Note: the PDK is modified. The flow below ran on ASAP7 with modified .lib files, in which the cells' delays, pin capacitances and power were randomly rescaled. The results are therefore not those of the original ASAP7. The other PDK files (.lef, .gds, wire RC) are unchanged.

===== src/rtl/vote_argmax_pkg.sv =====
// Shared definitions for the vote arg-max block: packing macros for flattened
// counter vectors and the scan FSM state encoding.
`ifndef VOTE_ARGMAX_PKG_MACROS
`define VOTE_ARGMAX_PKG_MACROS
`define PORT_1D(name, dim, w) logic [(dim)*(w)-1:0] name
`define GET_1D(src, i, w) src[(i)*(w) +: (w)]
`endif

package vote_argmax_pkg;

  localparam int VA_OUTPUT_DIM      = 10;
  localparam int VA_W_BITLENGTH     = 12;
  localparam int VA_CLASS_BITLENGTH = 4;

  typedef enum logic [1:0] {
    VA_IDLE = 2'd0,
    VA_SCAN = 2'd1,
    VA_HOLD = 2'd2
  } va_state_t;

endpackage


===== src/rtl/vote_rank_update.sv =====
// Combinational best/second-best update for one vote counter.
// Strict compares keep the lower index on ties; a tie with best lands in second.
module vote_rank_update #(
  parameter int w_bitlength     = 12,
  parameter int class_bitlength = 4
) (
  input  logic [w_bitlength-1:0]     v,
  input  logic [class_bitlength-1:0] idx,
  input  logic [w_bitlength-1:0]     best,
  input  logic [w_bitlength-1:0]     second,
  input  logic [class_bitlength-1:0] best_idx,
  output logic [w_bitlength-1:0]     next_best,
  output logic [w_bitlength-1:0]     next_second,
  output logic [class_bitlength-1:0] next_best_idx
);

  always_comb begin
    next_best     = best;
    next_second   = second;
    next_best_idx = best_idx;
    if (v > best) begin
      next_second   = best;
      next_best     = v;
      next_best_idx = idx;
    end else if (v > second) begin
      next_second = v;
    end
  end

endmodule


===== src/rtl/vote_argmax.sv =====
// Sequential arg-max over the RBM wrapper's per-class vote counters, one class
// per cycle, with the winner/count/margin held behind a valid/ready handshake.
module vote_argmax
  import vote_argmax_pkg::*;
#(
  parameter int output_dim      = VA_OUTPUT_DIM,
  parameter int w_bitlength     = VA_W_BITLENGTH,
  parameter int class_bitlength = VA_CLASS_BITLENGTH
) (
  input  logic                       clock,
  input  logic                       reset,
  input  logic                       vote_valid,
  input  `PORT_1D(VoteData, output_dim, w_bitlength),
  input  logic                       result_ready,
  output logic                       result_valid,
  output logic [class_bitlength-1:0] result_class,
  output logic [w_bitlength-1:0]     result_votes,
  output logic [w_bitlength-1:0]     result_margin,
  output logic                       busy,
  output logic                       sample_dropped
);

  localparam logic [class_bitlength-1:0] last_idx = class_bitlength'(output_dim - 1);

  va_state_t                  state;
  `PORT_1D(vote_buf, output_dim, w_bitlength);
  logic [class_bitlength-1:0] idx;
  logic [w_bitlength-1:0]     best;
  logic [w_bitlength-1:0]     second;
  logic [class_bitlength-1:0] best_idx;
  logic                       vote_valid_d;
  logic                       start;
  logic [w_bitlength-1:0]     next_best;
  logic [w_bitlength-1:0]     next_second;
  logic [class_bitlength-1:0] next_best_idx;

  // vote_valid_d clears on reset, so a level still high afterwards re-triggers.
  assign start = vote_valid && !vote_valid_d;
  assign busy  = (state != VA_IDLE);

  vote_rank_update #(
    .w_bitlength    (w_bitlength),
    .class_bitlength(class_bitlength)
  ) u_rank (
    .v            (`GET_1D(vote_buf, idx, w_bitlength)),
    .idx          (idx),
    .best         (best),
    .second       (second),
    .best_idx     (best_idx),
    .next_best    (next_best),
    .next_second  (next_second),
    .next_best_idx(next_best_idx)
  );

  always_ff @(posedge clock or posedge reset) begin
    if (reset) begin
      state          <= VA_IDLE;
      vote_buf       <= '0;
      idx            <= '0;
      best           <= '0;
      second         <= '0;
      best_idx       <= '0;
      vote_valid_d   <= 1'b0;
      result_valid   <= 1'b0;
      result_class   <= '0;
      result_votes   <= '0;
      result_margin  <= '0;
      sample_dropped <= 1'b0;
    end else begin
      vote_valid_d <= vote_valid;
      if (start && state != VA_IDLE) begin
        sample_dropped <= 1'b1;
      end
      case (state)
        VA_IDLE: begin
          if (start) begin
            vote_buf <= VoteData;
            idx      <= '0;
            best     <= '0;
            second   <= '0;
            best_idx <= '0;
            state    <= VA_SCAN;
          end
        end
        VA_SCAN: begin
          best     <= next_best;
          second   <= next_second;
          best_idx <= next_best_idx;
          idx      <= idx + 1'b1;
          // Results come straight from the update of the last counter.
          if (idx == last_idx) begin
            result_valid  <= 1'b1;
            result_class  <= next_best_idx;
            result_votes  <= next_best;
            result_margin <= next_best - next_second;
            state         <= VA_HOLD;
          end
        end
        VA_HOLD: begin
          if (result_ready) begin
            result_valid <= 1'b0;
            state        <= VA_IDLE;
          end
        end
        default: state <= VA_IDLE;
      endcase
    end
  end

endmodule


===== config.mk =====
export PLATFORM = asap7
export DESIGN_NAME = vote_argmax
export DESIGN_NICKNAME = d
export VERILOG_FILES = /design/src/rtl/vote_argmax_pkg.sv /design/src/rtl/vote_rank_update.sv /design/src/rtl/vote_argmax.sv
export SDC_FILE = /design/constraint.sdc
export NUM_CORES = 1
export LEC_CHECK = 0
export ABC_AREA = 1
export BUFFER_PORTS_ARGS = -buffer_cell BUFx4_ASAP7_75t_R
export CORE_ASPECT_RATIO = 0.7
export CORE_UTILIZATION = 28
export CORNER = TC
export DETAILED_ROUTE_END_ITERATION = 10
export HOLD_SLACK_MARGIN = 10.0
export PLACE_DENSITY = 0.45
export SYNTH_ARGS = -nofsm -noshare
export SYNTH_HDL_FRONTEND = slang
export SYNTH_HIERARCHICAL = 1
export SYNTH_MINIMUM_KEEP_SIZE = 0
export SYNTH_SLANG_ARGS = --single-unit
export TC_NLDM_LIB_FILES = /design/modified/asap7sc7p5t_AO_RVT_TT_nldm_211120.lib /design/modified/asap7sc7p5t_INVBUF_RVT_TT_nldm_220122.lib /design/modified/asap7sc7p5t_OA_RVT_TT_nldm_211120.lib /design/modified/asap7sc7p5t_SIMPLE_RVT_TT_nldm_211120.lib /design/modified/asap7sc7p5t_SEQ_RVT_TT_nldm_220123.lib

===== constraint.sdc =====
# times in ps, capacitances in fF
create_clock -name clock -period 3280 [get_ports clock]
set_input_delay 820 -clock clock [delete_from_list [all_inputs] [get_ports clock]]
set_output_delay 820 -clock clock [all_outputs]
set_load 0.5 [all_outputs]

===== asap7_excerpts/config.mk =====
# Some lines of asap7/config.mk
# The design's config.mk overrides what is set with ?=.
export DONT_USE_CELLS          = *x1p*_ASAP7* *xp*_ASAP7*
export DONT_USE_CELLS          += SDF* ICG*
export IO_PLACER_H             ?= M4
export IO_PLACER_V             ?= M5
export PLACE_DENSITY ?= 0.60
export MIN_ROUTING_LAYER       ?= M2
export MIN_CLK_ROUTING_LAYER   ?= M4
export MAX_ROUTING_LAYER       ?= M7

===== asap7_excerpts/tech.lef =====
# Some lines of asap7/lef/asap7_tech_1x_201209.lef
LAYER M1
  TYPE ROUTING ;
  DIRECTION VERTICAL ;
  PITCH 0.036 ;
  WIDTH 0.018 ;
END M1
LAYER M2
  TYPE ROUTING ;
  DIRECTION HORIZONTAL ;
  WIDTH 0.018 ;
  PITCH 0.045 0.036 ;
END M2
LAYER M3
  TYPE ROUTING ;
  DIRECTION VERTICAL ;
  PITCH 0.036 ;
  WIDTH 0.018 ;
END M3
LAYER M4
  TYPE ROUTING ;
  DIRECTION HORIZONTAL ;
  PITCH 0.048 ;
  WIDTH 0.024 ;
END M4
LAYER M5
  TYPE ROUTING ;
  DIRECTION VERTICAL ;
  PITCH 0.048 ;
  WIDTH 0.024 ;
END M5
LAYER M6
  TYPE ROUTING ;
  DIRECTION HORIZONTAL ;
  PITCH 0.064 ;
  WIDTH 0.032 ;
END M6
LAYER M7
  TYPE ROUTING ;
  DIRECTION VERTICAL ;
  PITCH 0.064 ;
  WIDTH 0.032 ;
  TYPE ROUTING ;
  DIRECTION VERTICAL ;
END M7
# Some lines of asap7/lef/asap7sc7p5t_28_R_1x_220121a.lef
SITE asap7sc7p5t
  CLASS CORE ;
  SIZE 0.054 BY 0.270 ;
END asap7sc7p5t

===== asap7_excerpts/setRC.tcl =====
# Some lines of asap7/setRC.tcl
# kohm/um and fF/um, for estimates until the routed wires are extracted.
set_layer_rc -layer M2 -resistance 4.62311E-02 -capacitance 1.84542E-01
set_layer_rc -layer M3 -resistance 3.63251E-02 -capacitance 1.53955E-01
set_layer_rc -layer M4 -resistance 2.03083E-02 -capacitance 1.89434E-01
set_layer_rc -layer M5 -resistance 1.93005E-02 -capacitance 1.71593E-01
set_layer_rc -layer M6 -resistance 1.18619E-02 -capacitance 1.76146E-01
set_layer_rc -layer M7 -resistance 1.25311E-02 -capacitance 1.47030E-01
set_wire_rc -signal -resistance 3.23151E-02 -capacitance 1.73323E-01
set_wire_rc -clock -resistance 5.13971E-02 -capacitance 1.44549E-01

===== asap7_excerpts/modified/cells.lib =====
/* modified .lib: these are not the original PDK's values */
/* An excerpt, not the whole library; the values are the modified ones that the flow read. Cells:
   for some kinds of gate, the type with the most instances after synthesis of the first run. Some
   cells of the worst setup path after synthesis of the first run are included. Some of that path's
   arcs have their delay table, with only the index points near the path's slews and loads. Where
   several tables fit an arc's edges, the slowest sets its delay; tables that set no delay on this
   path are left out. The other tables are samples, cut to their first index points. Units and
   nominal conditions, the same in each file, are given once. Everything else is left out. */
/* /design/modified/asap7sc7p5t_AO_RVT_TT_nldm_211120.lib (modified) */
library (asap7sc7p5t_AO_RVT_TT_nldm_211120) {
  delay_model : table_lookup;
  capacitive_load_unit (1,ff);
  leakage_power_unit : "1pW";
  time_unit : "1ps";
  voltage_unit : "1V";
  nom_voltage : 0.7;
  lu_table_template (delay_template_7x7_x1) {
    variable_1 : input_net_transition;
    variable_2 : total_output_net_capacitance;
  }
  power_lut_template (power_template_7x7_x1) {
    variable_1 : input_transition_time;
    variable_2 : total_output_net_capacitance;
  }
  cell (AO21x1_ASAP7_75t_R) {
    area : 0.08748;
    leakage_power () {
      value : 120.12;
    }
    pin (Y) {
      direction : output;
      function : "(A1 * A2) + (B)";
      timing () {
        related_pin : "A1";
        timing_sense : positive_unate;
        timing_type : combinational;
        cell_rise (delay_template_7x7_x1) {
          index_1 ("5, 10, 20");
          index_2 ("0.72, 1.44");
          values ( \
            "23.3916, 27.9828", \
            "24.9459, 29.5349", \
            "27.801, 32.3948" \
          );
        }
      }
      internal_power () {
        related_pin : "B";
        when : "(!A1 * !A2)";
        rise_power (power_template_7x7_x1) {
          index_1 ("5, 10, 20");
          index_2 ("0.72, 1.44, 2.88");
          values ( \
            "0.093997, 0.0977672, 0.100854", \
            "0.0901282, 0.0936854, 0.0968855", \
            "0.0863375, 0.0893355, 0.0933739" \
          );
        }
      }
    }
    pin (A1) {
      direction : input;
      capacitance : 0.594947;
      rise_capacitance : 0.594947;
      fall_capacitance : 0.585803;
    }
    pin (A2) {
      direction : input;
      capacitance : 0.609921;
      rise_capacitance : 0.609921;
      fall_capacitance : 0.609483;
    }
    pin (B) {
      direction : input;
      capacitance : 0.610689;
      rise_capacitance : 0.604026;
      fall_capacitance : 0.610689;
    }
  }
}
/* /design/modified/asap7sc7p5t_INVBUF_RVT_TT_nldm_220122.lib (modified) */
library (asap7sc7p5t_INVBUF_RVT_TT_nldm_211120) {
  lu_table_template (delay_template_7x7_x1) {
    variable_1 : input_net_transition;
    variable_2 : total_output_net_capacitance;
  }
  cell (BUFx2_ASAP7_75t_R) {
    area : 0.0729;
    leakage_power () {
      value : 125.512;
    }
    pin (Y) {
      direction : output;
      function : "A";
      timing () {
        related_pin : "A";
        timing_sense : positive_unate;
        timing_type : combinational;
        cell_rise (delay_template_7x7_x1) {
          index_1 ("20, 40, 80");
          index_2 ("1.44, 2.88, 5.76");
          values ( \
            "28.2038, 32.404, 40.0496", \
            "35.089, 39.4208, 47.1461", \
            "44.4189, 48.8798, 56.6611" \
          );
        }
      }
    }
    pin (A) {
      direction : input;
      capacitance : 0.598392;
      rise_capacitance : 0.598392;
      fall_capacitance : 0.598338;
    }
  }
  cell (INVx1_ASAP7_75t_R) {
    area : 0.04374;
    leakage_power () {
      value : 82.3657;
    }
    pin (Y) {
      direction : output;
      function : "!A";
    }
    pin (A) {
      direction : input;
      capacitance : 0.700519;
      rise_capacitance : 0.700519;
      fall_capacitance : 0.700201;
    }
  }
  cell (INVx2_ASAP7_75t_R) {
    area : 0.05832;
    pin (Y) {
      direction : output;
      function : "!A";
      timing () {
        related_pin : "A";
        timing_sense : negative_unate;
        timing_type : combinational;
        cell_rise (delay_template_7x7_x1) {
          index_1 ("80, 160");
          index_2 ("1.44, 2.88, 5.76, 11.52");
          values ( \
            "35.0436, 47.6745, 66.6755, 94.2707", \
            "47.2967, 64.7244, 91.4603, 129.643" \
          );
        }
      }
    }
    pin (A) {
      direction : input;
      capacitance : 1.34788;
      rise_capacitance : 1.34788;
      fall_capacitance : 1.34652;
    }
  }
}
/* /design/modified/asap7sc7p5t_OA_RVT_TT_nldm_211120.lib (modified) */
library (asap7sc7p5t_OA_RVT_TT_nldm_211120) {
  lu_table_template (delay_template_7x7_x1) {
    variable_1 : input_net_transition;
    variable_2 : total_output_net_capacitance;
  }
  cell (OAI21x1_ASAP7_75t_R) {
    area : 0.11664;
    leakage_power () {
      value : 155.494;
    }
    pin (Y) {
      direction : output;
      function : "(!A1 * !A2) + (!B)";
      timing () {
        related_pin : "A2";
        timing_sense : negative_unate;
        timing_type : combinational;
        cell_rise (delay_template_7x7_x1) {
          index_1 ("10, 20, 40");
          index_2 ("0.72, 1.44, 2.88");
          values ( \
            "14.9644, 18.6047, 25.8345", \
            "18.1226, 22.0271, 29.2558", \
            "22.7468, 27.4072, 35.7226" \
          );
        }
      }
    }
    pin (A1) {
      direction : input;
      capacitance : 1.02341;
      rise_capacitance : 1.02341;
      fall_capacitance : 1.00929;
    }
    pin (A2) {
      direction : input;
      capacitance : 0.876297;
      rise_capacitance : 0.876297;
      fall_capacitance : 0.876228;
    }
    pin (B) {
      direction : input;
      capacitance : 1.15063;
      rise_capacitance : 1.14867;
      fall_capacitance : 1.15063;
    }
  }
}
/* /design/modified/asap7sc7p5t_SIMPLE_RVT_TT_nldm_211120.lib (modified) */
library (asap7sc7p5t_SIMPLE_RVT_TT_nldm_211120) {
  lu_table_template (delay_template_7x7_x1) {
    variable_1 : input_net_transition;
    variable_2 : total_output_net_capacitance;
  }
  power_lut_template (power_template_7x7_x1) {
    variable_1 : input_transition_time;
    variable_2 : total_output_net_capacitance;
  }
  cell (AND2x2_ASAP7_75t_R) {
    area : 0.08748;
    leakage_power () {
      value : 122.825;
    }
    pin (Y) {
      direction : output;
      function : "(A * B)";
      timing () {
        related_pin : "A";
        timing_sense : positive_unate;
        timing_type : combinational;
        cell_rise (delay_template_7x7_x1) {
          index_1 ("5, 10, 20");
          index_2 ("1.44, 2.88");
          values ( \
            "31.0021, 36.7189", \
            "32.9346, 38.6342", \
            "36.6178, 42.3075" \
          );
        }
      }
    }
    pin (A) {
      direction : input;
      capacitance : 0.41566;
      rise_capacitance : 0.41566;
      fall_capacitance : 0.404289;
    }
    pin (B) {
      direction : input;
      capacitance : 0.452637;
      rise_capacitance : 0.452381;
      fall_capacitance : 0.452637;
    }
  }
  cell (FAx1_ASAP7_75t_R) {
    area : 0.20412;
    leakage_power () {
      value : 161.264;
    }
    pin (CON) {
      direction : output;
      function : "(!A * !B) + (!A * !CI) + (!B * !CI)";
      timing () {
        related_pin : "CI";
        timing_sense : negative_unate;
        timing_type : combinational;
        when : "(A * !B)";
        cell_fall (delay_template_7x7_x1) {
          index_1 ("20, 40");
          index_2 ("0.72, 1.44");
          values ( \
            "29.8388, 36.6546", \
            "38.6177, 46.8927" \
          );
        }
      }
    }
    pin (SN) {
      direction : output;
      function : "(A * B * !CI) + (A * !B * CI) + (!A * B * CI) + (!A * !B * !CI)";
    }
    pin (A) {
      direction : input;
      capacitance : 1.55292;
      rise_capacitance : 1.5498;
      fall_capacitance : 1.55292;
    }
    pin (B) {
      direction : input;
      capacitance : 1.6972;
      rise_capacitance : 1.69648;
      fall_capacitance : 1.6972;
    }
    pin (CI) {
      direction : input;
      capacitance : 1.27029;
      rise_capacitance : 1.26845;
      fall_capacitance : 1.27029;
    }
  }
  cell (NAND2x1_ASAP7_75t_R) {
    area : 0.08748;
    leakage_power () {
      value : 121.343;
    }
    pin (Y) {
      direction : output;
      function : "(!A) + (!B)";
      timing () {
        related_pin : "B";
        timing_sense : negative_unate;
        timing_type : combinational;
        cell_fall (delay_template_7x7_x1) {
          index_1 ("20, 40");
          index_2 ("0.72, 1.44, 2.88, 5.76");
          values ( \
            "19.0014, 24.3824, 33.007, 48.3332", \
            "24.0009, 31.4325, 43.0908, 60.9237" \
          );
        }
      }
    }
    pin (A) {
      direction : input;
      capacitance : 1.0793;
      rise_capacitance : 1.0793;
      fall_capacitance : 1.03983;
    }
    pin (B) {
      direction : input;
      capacitance : 1.07946;
      rise_capacitance : 1.07784;
      fall_capacitance : 1.07946;
    }
  }
  cell (NOR2x1_ASAP7_75t_R) {
    area : 0.08748;
    leakage_power () {
      value : 71.3946;
    }
    pin (Y) {
      direction : output;
      function : "(!A * !B)";
      timing () {
        related_pin : "A";
        timing_sense : negative_unate;
        timing_type : combinational;
        cell_fall (delay_template_7x7_x1) {
          index_1 ("20, 40, 80");
          index_2 ("0.72, 1.44");
          values ( \
            "19.5352, 23.4903", \
            "25.8962, 31.4456", \
            "35.0156, 42.0542" \
          );
        }
      }
      internal_power () {
        related_pin : "B";
        rise_power (power_template_7x7_x1) {
          index_1 ("5, 10, 20");
          index_2 ("0.72, 1.44");
          values ( \
            "0.269136, 0.27441", \
            "0.260603, 0.268719", \
            "0.254744, 0.259069" \
          );
        }
      }
    }
    pin (A) {
      direction : input;
      capacitance : 1.13154;
      rise_capacitance : 1.08903;
      fall_capacitance : 1.13154;
    }
    pin (B) {
      direction : input;
      capacitance : 1.14941;
      rise_capacitance : 1.14941;
      fall_capacitance : 1.14662;
    }
  }
  cell (OR2x2_ASAP7_75t_R) {
    area : 0.08748;
    leakage_power () {
      value : 136.669;
    }
    pin (Y) {
      direction : output;
      function : "(A) + (B)";
      timing () {
        related_pin : "A";
        timing_sense : positive_unate;
        timing_type : combinational;
        cell_rise (delay_template_7x7_x1) {
          index_1 ("5, 10");
          index_2 ("1.44, 2.88");
          values ( \
            "26.5399, 31.3793", \
            "29.0705, 33.9327" \
          );
        }
      }
    }
    pin (A) {
      direction : input;
      capacitance : 0.547254;
      rise_capacitance : 0.535095;
      fall_capacitance : 0.547254;
    }
    pin (B) {
      direction : input;
      capacitance : 0.562425;
      rise_capacitance : 0.562425;
      fall_capacitance : 0.561124;
    }
  }
  cell (TIEHIx1_ASAP7_75t_R) {
    area : 0.04374;
    leakage_power () {
      value : 1.21003;
    }
    pin (H) {
      direction : output;
      function : "1";
    }
  }
  cell (XOR2x2_ASAP7_75t_R) {
    area : 0.16038;
    leakage_power () {
      value : 299.119;
    }
    pin (Y) {
      direction : output;
      function : "(A * !B) + (!A * B)";
      timing () {
        related_pin : "A";
        timing_sense : negative_unate;
        timing_type : combinational;
        when : "B";
        cell_rise (delay_template_7x7_x1) {
          index_1 ("10, 20");
          index_2 ("1.44, 2.88");
          values ( \
            "37.1779, 41.3633", \
            "40.7595, 44.9002" \
          );
        }
      }
    }
    pin (A) {
      direction : input;
      capacitance : 1.05896;
      rise_capacitance : 0.965019;
      fall_capacitance : 1.05896;
    }
    pin (B) {
      direction : input;
      capacitance : 1.11784;
      rise_capacitance : 1.11784;
      fall_capacitance : 1.10899;
    }
  }
}
/* /design/modified/asap7sc7p5t_SEQ_RVT_TT_nldm_220123.lib (modified) */
library (asap7sc7p5t_SEQ_RVT_TT_nldm_220123) {
  lu_table_template (delay_template_7x7) {
    variable_1 : input_net_transition;
    variable_2 : total_output_net_capacitance;
  }
  power_lut_template (passive_power_template_7x1) {
    variable_1 : input_transition_time;
  }
  cell (DFFASRHQNx1_ASAP7_75t_R) {
    area : 0.37908;
    leakage_power () {
      value : 277.013;
    }
    pin (QN) {
      direction : output;
      function : "IQN";
      timing () {
        related_pin : "CLK";
        timing_sense : non_unate;
        timing_type : rising_edge;
        cell_fall (delay_template_7x7) {
          index_1 ("5, 10, 20");
          index_2 ("2.88, 5.76");
          values ( \
            "114.94, 137.903", \
            "117.897, 140.86", \
            "123.644, 146.611" \
          );
        }
      }
    }
    pin (CLK) {
      direction : input;
      capacitance : 0.495302;
      rise_capacitance : 0.495302;
      fall_capacitance : 0.493373;
      internal_power () {
        when : "(!D * !RESETN * !SETN * !QN)";
        rise_power (passive_power_template_7x1) {
          index_1 ("5, 10, 20");
          values ( \
            "0.213611, 0.211286, 0.207382" \
          );
        }
      }
    }
    pin (D) {
      direction : input;
      capacitance : 0.600997;
      rise_capacitance : 0.600997;
      fall_capacitance : 0.597868;
    }
    pin (RESETN) {
      direction : input;
      capacitance : 0.791575;
      rise_capacitance : 0.791575;
      fall_capacitance : 0.788937;
    }
    pin (SETN) {
      direction : input;
      capacitance : 1.15501;
      rise_capacitance : 1.15265;
      fall_capacitance : 1.15501;
    }
    ff (IQN,IQNN) {
      clear : "!SETN";
      clocked_on : "CLK";
      next_state : "!D";
      preset : "!RESETN";
    }
  }
}

Results with the modified .lib:
The excerpt's cells in the synthesized netlist of the first run --
Cells by type:
- AO21x1 | number 210, area of all instances 18.371 um2
- NOR2x1 | number 210, area of all instances 18.371 um2
- DFFASRHQNx1 | number 185, area of all instances 70.130 um2
- INVx1 | number 123, area of all instances 5.380 um2
- OAI21x1 | number 75, area of all instances 8.748 um2
- BUFx2 | number 47, area of all instances 3.426 um2
- NAND2x1 | number 45, area of all instances 3.937 um2
- XOR2x2 | number 37, area of all instances 5.934 um2
- OR2x2 | number 31, area of all instances 2.712 um2
- AND2x2 | number 16, area of all instances 1.400 um2
- INVx2 | number 5, area of all instances 0.292 um2
- FAx1 | number 1, area of all instances 0.204 um2
- TIEHIx1 | number 1, area of all instances 0.044 um2
- other types (20) | number 201, area of all instances 23.795 um2
- all cells | number 1187, area of all instances 162.742 um2

Cell delays on the worst setup path before layout of the first run --
No wires, ideal clock.
Launch: path type register to register, clock arrival at the launching flip-flop 0.0 ps
Arcs:
- DFFASRHQNx1 | arc CLK -> QN, edges rise -> fall, slew at the input 0.0 ps, fanout 5, load 4.27 fF, arc delay 123.1 ps, arrival at the output 123.1 ps
- INVx2 | arc A -> Y, edges fall -> rise, slew at the input 80.4 ps, fanout 6, load 4.02 fF, arc delay 55.3 ps, arrival at the output 178.4 ps
- NOR2x1 | arc B -> Y, edges rise -> fall, slew at the input 64.3 ps, fanout 1, load 0.70 fF, arc delay 25.9 ps, arrival at the output 204.3 ps
- INVx1 | arc A -> Y, edges fall -> rise, slew at the input 27.2 ps, fanout 5, load 3.97 fF, arc delay 49.1 ps, arrival at the output 253.4 ps
- BUFx2 | arc A -> Y, edges rise -> rise, slew at the input 69.4 ps, fanout 10, load 5.25 fF, arc delay 52.8 ps, arrival at the output 306.1 ps
- OA21x2 | arc A2 -> Y, edges rise -> rise, slew at the input 35.7 ps, fanout 1, load 0.59 fF, arc delay 34.7 ps, arrival at the output 340.8 ps
- AO21x1 | arc A1 -> Y, edges rise -> rise, slew at the input 12.4 ps, fanout 1, load 1.11 fF, arc delay 28.1 ps, arrival at the output 368.9 ps
- OAI22x1 | arc A2 -> Y, edges rise -> fall, slew at the input 19.9 ps, fanout 1, load 1.35 fF, arc delay 19.7 ps, arrival at the output 388.7 ps
- BUFx6f | arc A -> Y, edges fall -> fall, slew at the input 28.8 ps, fanout 9, load 8.06 fF, arc delay 35.2 ps, arrival at the output 423.8 ps
- XOR2x2 | arc A -> Y, edges fall -> rise, slew at the input 18.2 ps, fanout 1, load 2.32 fF, arc delay 42.6 ps, arrival at the output 466.5 ps
- NOR2x2 | arc B -> Y, edges rise -> fall, slew at the input 18.1 ps, fanout 2, load 3.20 fF, arc delay 21.3 ps, arrival at the output 487.8 ps
- NAND2x2 | arc A -> Y, edges fall -> rise, slew at the input 25.7 ps, fanout 2, load 2.30 fF, arc delay 35.8 ps, arrival at the output 523.6 ps
- [... 6 more ...]
- INVx1 | arc A -> Y, edges fall -> rise, slew at the input 40.1 ps, fanout 1, load 1.08 fF, arc delay 31.8 ps, arrival at the output 783.4 ps
- NAND2x1 | arc B -> Y, edges rise -> fall, slew at the input 35.9 ps, fanout 2, load 1.85 fF, arc delay 33.1 ps, arrival at the output 816.5 ps
- INVx1 | arc A -> Y, edges fall -> rise, slew at the input 39.2 ps, fanout 1, load 1.27 fF, arc delay 33.8 ps, arrival at the output 850.2 ps
- FAx1 | arc CI -> CON, edges rise -> fall, slew at the input 38.2 ps, fanout 1, load 0.70 fF, arc delay 37.6 ps, arrival at the output 887.8 ps
- INVx1 | arc A -> Y, edges fall -> rise, slew at the input 50.9 ps, fanout 2, load 2.21 fF, arc delay 47.6 ps, arrival at the output 935.4 ps
- NOR2x1 | arc A -> Y, edges rise -> fall, slew at the input 55.7 ps, fanout 1, load 0.88 fF, arc delay 30.8 ps, arrival at the output 966.2 ps
- OAI21x1 | arc A2 -> Y, edges fall -> rise, slew at the input 30.7 ps, fanout 2, load 1.84 fF, arc delay 27.1 ps, arrival at the output 993.3 ps
- OAI21x1 | arc A2 -> Y, edges rise -> fall, slew at the input 35.0 ps, fanout 3, load 2.79 fF, arc delay 26.4 ps, arrival at the output 1019.7 ps
- INVx1 | arc A -> Y, edges fall -> rise, slew at the input 35.6 ps, fanout 1, load 0.88 fF, arc delay 27.7 ps, arrival at the output 1047.4 ps
- OAI21x1 | arc A2 -> Y, edges rise -> fall, slew at the input 30.9 ps, fanout 1, load 1.06 fF, arc delay 17.9 ps, arrival at the output 1065.2 ps
- XOR2x2 | arc A -> Y, edges fall -> fall, slew at the input 19.8 ps, fanout 1, load 0.88 fF, arc delay 32.2 ps, arrival at the output 1097.4 ps
- OAI21x1 | arc A2 -> Y, edges fall -> rise, slew at the input 11.1 ps, fanout 1, load 0.60 fF, arc delay 14.7 ps, arrival at the output 1112.1 ps
At the end point: arrival 1112.1 ps, required time 3233.7 ps, setup slack 2121.6 ps

Results with the modified .lib:
==> impl_metrics.env, run 1 <==
export IMPL_final_antenna_net_count=0
export IMPL_htreeDepth=4
export IMPL_finalCritPeriodShare_pct=48.2
export IMPL_grt_max_degree=83
export IMPL_synth_async_sr_flop_share_pct=100
export IMPL_n_antenna_cell=0
export IMPL_arrival_ps=1674
export IMPL_tightest_slew_ps=262
export IMPL_worstRegToRegCells=28
export IMPL_fmax_ghz=0.632
export IMPL_post_cts_setup_buffers=0
export IMPL_outcome="finished clean"
export IMPL_gr_total_overflow=0
export IMPL_die_w_um=30.8
export IMPL_dieHeight_um=22.2
export IMPL_drv_slew=0
export IMPL_synthFlopType="DFFASRHQNx1"
export IMPL_max_cap_violations=0
export IMPL_routed_wl_um=4250
export IMPL_cp_max_fo=71
export IMPL_worstPathRequired_ps=3373
export IMPL_ff_latch_area_um2=70.1
export IMPL_firstDrtPassIters=4
export IMPL_syn_to_final_growth_pct=19.2
export IMPL_grt_pass1_vias=10186
export IMPL_setup_tns_ps=0
export IMPL_ys_ff_latch=185
export IMPL_hpwlAfterDp_um=3110
export IMPL_die_area_um2=683
export IMPL_pin_count=155
export IMPL_dr_first_iter_drc_count=326
export IMPL_gp_congestion=0.561
export IMPL_synth_cell_area_um2=163
export IMPL_grt_setup_unrepaired="no"
export IMPL_final_layout_size_suffix_gt1_share_pct=23.6
export IMPL_cp_start_kind="input port"
export IMPL_clock_path_buffers=2
export IMPL_whs_path_depth=1
export IMPL_routed_via_count=11642
export IMPL_min_from="result_valid$_DFFE_PP0P_"
export IMPL_synth_seq_area_share_pct=43.1
export IMPL_rrSetupSlack_ps=1764
export IMPL_clk_pin_slew_ps=20
export IMPL_syn_area_per_cell_um2=0.137
export IMPL_cts_resized=0
export IMPL_grt_pass1_wl_um=6310
export IMPL_min_to="result_valid$_DFFE_PP0P_"
export IMPL_clock_latency_ps=115
export IMPL_hold_buffers=0
export IMPL_cts_root_buf="BUFx8"
export IMPL_via_per_inst=6.95
export IMPL_synth_distinct_cells=33
export IMPL_multiInputGateArea_um2=79.5
export IMPL_cts_buffers=17
export IMPL_rr_startpoint="idx[0]$_DFFE_PP0P_"
export IMPL_finalHoldViolCount=0
export IMPL_route_detailed_drc=0
export IMPL_relSlewSlack_pct=18.2
export IMPL_nFillCells=2846
export IMPL_port_buffer_count=154
export IMPL_synthCells=1187
export IMPL_yosys_warnings=33
export IMPL_rows=74
export IMPL_wl_per_cell_um=2.53
export IMPL_timing_rr_end="result_margin[8]$_DFFE_PP0P_"
export IMPL_clock_sinks=185
export IMPL_fin_crit_ps=1582
export IMPL_skew_ps=12.8
export IMPL_cts_tree="done"
export IMPL_critPathKind="in2reg"
export IMPL_nNetsFinal=1604
export IMPL_grt_usage_pct=7.60
export IMPL_worstSetupEndpointType="flop"
export IMPL_core_um2=575
export IMPL_setup_viol=0
export IMPL_hold_class="reg2reg"
export IMPL_initial_core_util_pct=28.3
==> cell usage in the layout, fill, tap and decap left out, types with 37 or more instances in the layout <==
cell type,n
OA21x2,37
DFFASRHQNx1,185
TIEHIx1,185
AO21x1,210
NOR2x1,210
NAND2x1,45
XOR2x2,37
INVx1,122
BUFx4,154
OAI21x1,75
==> state kept, by name (all words and copies together) (netlist names), 2 cells and up <==
name and flops:
vote_buf 120, best 12, result_margin 12, result_votes 12, second 12, best_idx 4, idx 4, result_class 4
state 2
==> worst max path at each step <==
stage,startpoint,endpoint,cells past startpoint
after global placement,vote_valid,vote_buf[3]$_DFFE_PP0P_,9
after global routing,vote_valid,vote_buf[49]$_DFFE_PP0P_,10
final,vote_valid,vote_buf[14]$_DFFE_PP0P_,10
after CTS,vote_valid,vote_buf[14]$_DFFE_PP0P_,10
after detailed placement,vote_valid,vote_buf[3]$_DFFE_PP0P_,9
after floorplan,reset,best[0]$_DFFE_PP0P_,1
==> cell usage after synthesis, types with 5 or more instances <==
cell / n / share of area [%]
BUFx2: 47 / 2.1
AOI21x1: 18 / 1.3
OR3x1: 23 / 1.2
AO32x1: 29 / 2.1
AND4x1: 10 / 0.63
XOR2x2: 37 / 3.6
BUFx3: 9 / 0.48
BUFx6f: 9 / 0.81
NAND2x2: 5 / 0.45
BUFx4f: 13 / 0.93
XNOR2x2: 13 / 1.3
NOR2x1: 210 / 11
INVx2: 5 / 0.18
OA21x2: 37 / 2.3
NAND2x1: 45 / 2.4
AND2x2: 16 / 0.86
INVx1: 123 / 3.3
OAI21x1: 75 / 5.4
OR2x2: 31 / 1.7
AO21x1: 210 / 11
DFFASRHQNx1: 185 / 43
OAI22x1: 15 / 1.3
==> stage by stage <==
step                setup WS [ps]  utilization [%]  cells  hold slack, ps  instance area (um^2)
floorplan                    1532                -   1371            99.2                   171
global placement             1611             32.4   1646             104                   186
detailed placement           1607             32.4   1646             105                   186
CTS                          1726             33.7   1676             106                   194
global route                 1673             33.7   1676             109                   194
finish                       1698             33.7   1676             105                   194
==> critical path: stages <==
cell and delay [ps]:
BUFx4 25, AND2x2 35, INVx1 33, NOR2x2 117, BUFx6f 111, BUFx3 117
BUFx3 123, BUFx3 132, NOR2x1 45, AO21x1 43
==> metal layers <==
layer	global-route usage, %	vias to the layer above	routed length (um)
M7	0	-	0
M4	2.43	115	301
M1	-	4278	-
M6	0	0	0
M2	21.0	6670	2120
M5	1.51	0	103
M3	12.5	579	1720
==> cell type report <==
cell class / instances / area share, %
tie: 185 / 4.17
clock buffer: 20 / 3.10
tap: 186 / 2.80
multi-input combinational: 793 / 41.0
inverter: 129 / 3.01
timing repair buffer: 168 / 8.86
clock inverter: 10 / 0.910
sequential: 185 / 36.2
==> cells by family after synthesis <==
kind of cell	Yosys count	synth area share, %
XOR/XNOR	50	4.93
adder cells (fa/ha/maj)	2	0.206
buffers and inverters	208	8.04
AO/OA/AOI/OAI	390	24.3
flip-flops	185	43.1
other	1	0.0269
AND/OR/NAND/NOR	351	19.4
Power of run 1 is left out: the tool's default activity adds up to more than one toggle a clock period on the data nets, which glitch-free logic cannot reach.
==> inputs of run 2 (changes only) <==
clock period = 1657 ps   (was 3280 ps; I/O delays follow)
Results with the modified .lib:
==> impl_metrics.env, run 2 (synthesized netlist as in run 1, its figures left out) <==
export IMPL_syn_to_final_growth_pct=19.6
export IMPL_drv_slew=38
export IMPL_wl_m4_um=286
export IMPL_htreeDepth=4
export IMPL_via_per_inst=6.97
export IMPL_finalHoldViolCount=0
export IMPL_routed_via_count=11695
export IMPL_crit_buf_inv=7
export IMPL_core_um2=575
export IMPL_cpLargestDelayFamily="buffers and inverters"
export IMPL_grt_pass1_wl_um=6240
export IMPL_rows=74
export IMPL_outcome="finished, violations left"
export IMPL_gp_congestion=0.566
export IMPL_cp_start_kind="flop"
export IMPL_max_cap_violations=0
export IMPL_post_cts_setup_buffers=0
export IMPL_grt_setup_unrepaired="no"
export IMPL_setup_tns_ps=0
export IMPL_grt_max_degree=99
export IMPL_firstDrtPassIters=4
export IMPL_dpl_cell_count=1646
export IMPL_grt_usage_pct=7.57
export IMPL_worstPathRequired_ps=1728
export IMPL_grt_pass1_vias=10126
export IMPL_clock_path_buffers=2
export IMPL_cpMostUsedCell="OAI21x1"
export IMPL_cts_resized=0
export IMPL_setup_viol=0
export IMPL_final_layout_size_suffix_gt1_share_pct=23.7
export IMPL_relSlewSlack_pct=-4.21
export IMPL_slowest_stage="DFFASRHQNx1"
export IMPL_final_cell_mix="210 x NOR2x1, 210 x AO21x1, 185 x DFFASRHQNx1, 185 x TIEHIx1, 154 x BUFx4"
export IMPL_dieHeight_um=22.2
export IMPL_cts_buffers=17
export IMPL_clk_pin_slew_ps=20
export IMPL_dr_first_iter_drc_count=314
export IMPL_fin_cells=1678
export IMPL_n_antenna_cell=0
export IMPL_clock_sinks=185
export IMPL_initial_core_util_pct=28.3
export IMPL_largest_register_ffs=120
export IMPL_worstSetupEndpointType="flop"
export IMPL_final_antenna_net_count=0
export IMPL_port_buffer_count=154
export IMPL_wl_per_cell_um=2.53
export IMPL_pin_count=155
export IMPL_arrival_ps=1502
export IMPL_cp_max_fo=45
export IMPL_tightest_slew_ps=333
export IMPL_hpwlAfterDp_um=3220
export IMPL_critPathKind="reg2reg"
export IMPL_fin_crit_ps=1431
export IMPL_m3WireLength_um=1760
export IMPL_nNetsFinal=1604
export IMPL_nFillCells=2795
export IMPL_die_area_um2=683
export IMPL_cts_root_buf="BUFx8"
export IMPL_hold_buffers=0
export IMPL_fmax_ghz=0.699
export IMPL_largest_register="vote_buf"
export IMPL_finalCritPeriodShare_pct=86.4
export IMPL_clock_latency_ps=116
export IMPL_hold_class="reg2reg"
export IMPL_routed_wl_um=4240
export IMPL_violations="max-slew violations"
export IMPL_skew_ps=12.8
export IMPL_wl_m2_um=2090
export IMPL_hold_ws_ps=103
export IMPL_die_w_um=30.8
export IMPL_route_detailed_drc=0
export IMPL_cts_tree="done"
export IMPL_critPathMaxStageDelay_ps=154
export IMPL_gr_total_overflow=0
## run 2: final cells by class
class                           instances  area [um^2]  area share, %
Multi-Input combinational cell        793         79.5           40.8
Timing Repair Buffer                  168         17.2           8.85
Tie cell                              185         8.09           4.16
Clock inverter                         11         2.23           1.15
Sequential cell                       185         70.1           36.0
Clock buffer                           21         6.20           3.18
Inverter                              129         5.85           3.00
Tap cell                              186         5.42           2.79
## run 2: final timing paths
| check | slack (ps) | startpoint | depth (start not counted) | endpoint |
|---|---|---|---|---|
| min reg2reg | 103 | result_valid$_DFFE_PP0P_ | 1 | result_valid$_DFFE_PP0P_ |
| min | 103 | result_valid$_DFFE_PP0P_ | 1 | result_valid$_DFFE_PP0P_ |
| min in group asynchronous | 332 | reset | 2 | vote_buf[65]$_DFFE_PP0P_ |
| max | 226 | idx[0]$_DFFE_PP0P_ | 25 | result_margin[8]$_DFFE_PP0P_ |
| max reg2reg | 226 | idx[0]$_DFFE_PP0P_ | 25 | result_margin[8]$_DFFE_PP0P_ |
| max in group asynchronous | 938 | reset | 4 | vote_buf[69]$_DFFE_PP0P_ |
## run 2: routing by layer
| layer | GRT usage [%] | part of all wire (%) | vias up |
|---|---|---|---|
| M4 | 2.42 | 6.7 | 116 |
| M7 | 0 | 0 | - |
| M5 | 1.62 | 2.5 | 0 |
| M6 | 0 | 0 | 0 |
| M1 | - | - | 4280 |
| M2 | 20.5 | 49 | 6704 |
| M3 | 12.8 | 41 | 595 |
## run 2: worst register-to-register path, stage delays in order (launching register included)
cell and delay (ps):
DFFASRHQNx1 154, BUFx6f 70, NOR2x1 63, INVx1 128
OA21x2 65, OA21x2 29, AO21x1 31, OAI22x1 47
INVx1 87, NOR2x1 30, AO21x1 45, AOI21x1 25
OAI21x1 20, OAI21x1 64, BUFx3 121, OAI21x1 55
INVx1 62, FAx1 44, INVx1 52, NOR2x1 34
OAI21x1 30, OAI21x1 32, INVx1 35, OAI21x1 20
XOR2x2 33, OAI21x1 15
## run 2: metrics by stage
| step | util [%] | instance area (um^2) | setup slack (ps) |
|---|---|---|---|
| 3_3_place_gp | 32.4 | 186 | 254 |
| 4_1_cts | 33.8 | 195 | 220 |
| 5_1_grt | 33.8 | 195 | 148 |
| 6_report | 33.8 | 195 | 226 |
| 2_1_floorplan | - | 171 | 314 |
| 3_5_place_dp | 32.4 | 186 | 236 |
Power of run 2 is left out for the same reason.
==> inputs of run 3 (changes only) <==
CORE_ASPECT_RATIO = not set   (was 0.7)
Results with the modified .lib:
==> impl_metrics.env, run 3 (synthesized netlist as in run 1, its figures left out) <==
export IMPL_hold_buffers=0
export IMPL_worstSetupEndpointType="flop"
export IMPL_dieHeight_um=26.1
export IMPL_skew_ps=10.8
export IMPL_arrival_ps=1492
export IMPL_clock_sinks=185
export IMPL_hpwlAfterDp_um=3110
export IMPL_htreeDepth=4
export IMPL_rows=88
export IMPL_die_area_um2=682
export IMPL_grt_pass1_wl_um=6200
export IMPL_clk_pin_slew_ps=20
export IMPL_relSlewSlack_pct=22.2
export IMPL_cp_max_fo=49
export IMPL_grt_usage_pct=7.52
export IMPL_tightest_slew_ps=249
export IMPL_nFillCells=2842
export IMPL_initial_core_util_pct=28.5
export IMPL_fmax_ghz=0.702
export IMPL_pin_count=155
export IMPL_port_buffer_count=154
export IMPL_clock_path_buffers=2
export IMPL_max_cap_violations=0
export IMPL_finalCritPeriodShare_pct=85.9
export IMPL_gr_total_overflow=0
export IMPL_final_layout_size_suffix_gt1_share_pct=23.6
export IMPL_ff_latch_area_um2=70.1
export IMPL_multiInputGateArea_um2=79.5
export IMPL_n_antenna_cell=0
export IMPL_wl_per_cell_um=2.48
export IMPL_route_detailed_drc=0
export IMPL_cts_resized=0
export IMPL_setup_viol=0
export IMPL_largest_register_ffs=120
export IMPL_cp_start_kind="flop"
export IMPL_final_cell_mix="210 x NOR2x1, 210 x AO21x1, 185 x DFFASRHQNx1, 185 x TIEHIx1, 154 x BUFx4"
export IMPL_gp_congestion=0.550
export IMPL_syn_to_final_growth_pct=18.7
export IMPL_nNetsFinal=1604
export IMPL_setup_tns_ps=0
export IMPL_grt_setup_unrepaired="no"
export IMPL_cts_tree="done"
export IMPL_outcome="finished clean"
export IMPL_die_w_um=26.1
export IMPL_hold_class="reg2reg"
export IMPL_fin_crit_ps=1424
export IMPL_clock_latency_ps=114
export IMPL_worstPathRequired_ps=1726
export IMPL_routed_wl_um=4130
export IMPL_firstDrtPassIters=3
export IMPL_final_antenna_net_count=0
export IMPL_dr_first_iter_drc_count=225
export IMPL_cts_buffers=17
export IMPL_largest_register="vote_buf"
export IMPL_grt_pass1_vias=10270
export IMPL_finalHoldViolCount=0
export IMPL_drv_slew=0
export IMPL_post_cts_setup_buffers=0
export IMPL_dpl_cell_area_um2=186
export IMPL_final_cell_area_um2=193
export IMPL_via_per_inst=6.67
export IMPL_core_um2=571
export IMPL_grt_max_degree=77
export IMPL_critPathKind="reg2reg"
export IMPL_routed_via_count=11104
export IMPL_cts_root_buf="BUFx8"
## run 3: path summary, 6_finish.rpt
path | from | end | slack (ps) | cells after the start
max | idx[0]$_DFFE_PP0P_ | result_margin[11]$_DFFE_PP0P_ | 233 | 24
min | result_valid$_DFFE_PP0P_ | result_valid$_DFFE_PP0P_ | 105 | 1
max reg2reg | idx[0]$_DFFE_PP0P_ | result_margin[11]$_DFFE_PP0P_ | 233 | 24
min reg2reg | result_valid$_DFFE_PP0P_ | result_valid$_DFFE_PP0P_ | 105 | 1
max in group asynchronous | reset | vote_buf[117]$_DFFE_PP0P_ | 1018 | 4
min in group asynchronous | reset | result_margin[1]$_DFFE_PP0P_ | 320 | 2
## run 3: stage by stage
stage | setup WS, ps | instances | hold WS, ps | util [%]
2_1_floorplan | 314 | 1371 | 99.2 | -
3_3_place_gp | 275 | 1636 | 109 | 32.5
3_5_place_dp | 256 | 1636 | 109 | 32.5
4_1_cts | 241 | 1666 | 109 | 33.8
5_1_grt | 159 | 1666 | 110 | 33.8
6_report | 233 | 1666 | 105 | 33.8
## run 3: routing by layer
layer / global-route usage [%] / vias to the layer above / wire length [um]
M7: 0 / - / 0
M6: 0 / 0 / 0
M5: 1.79 / 0 / 94
M4: 2.34 / 89 / 248
M3: 15.2 / 448 / 2050
M2: 17.4 / 6289 / 1740
M1: - / 4278 / -
## run 3: cell type report
class	instances	share of cell area [%]
Clock inverter	9	0.566
Tap cell	176	2.66
Inverter	129	3.03
Multi-Input combinational cell	793	41.2
Timing Repair Buffer	168	8.86
Clock buffer	21	3.22
Tie cell	185	4.19
Sequential cell	185	36.3
## run 3: critical path, cell delays in order (launching register included)
cell and delay (ps):
DFFASRHQNx1 124, BUFx3 85, NOR2x1 67, INVx1 134
OA21x2 65, OA21x2 30, AO21x1 32, OAI22x1 44
INVx1 81, NOR2x1 32, AO21x1 44, AOI21x1 24
OAI21x1 19, OAI21x1 58, BUFx3 120, NOR2x1 53
AOI21x1 58, INVx1 56, NAND2x1 48, OAI21x1 30
OAI21x1 19, AOI21x1 25, OAI21x1 25, XOR2x2 35
OAI21x1 15
Power of run 3 is left out for the same reason.
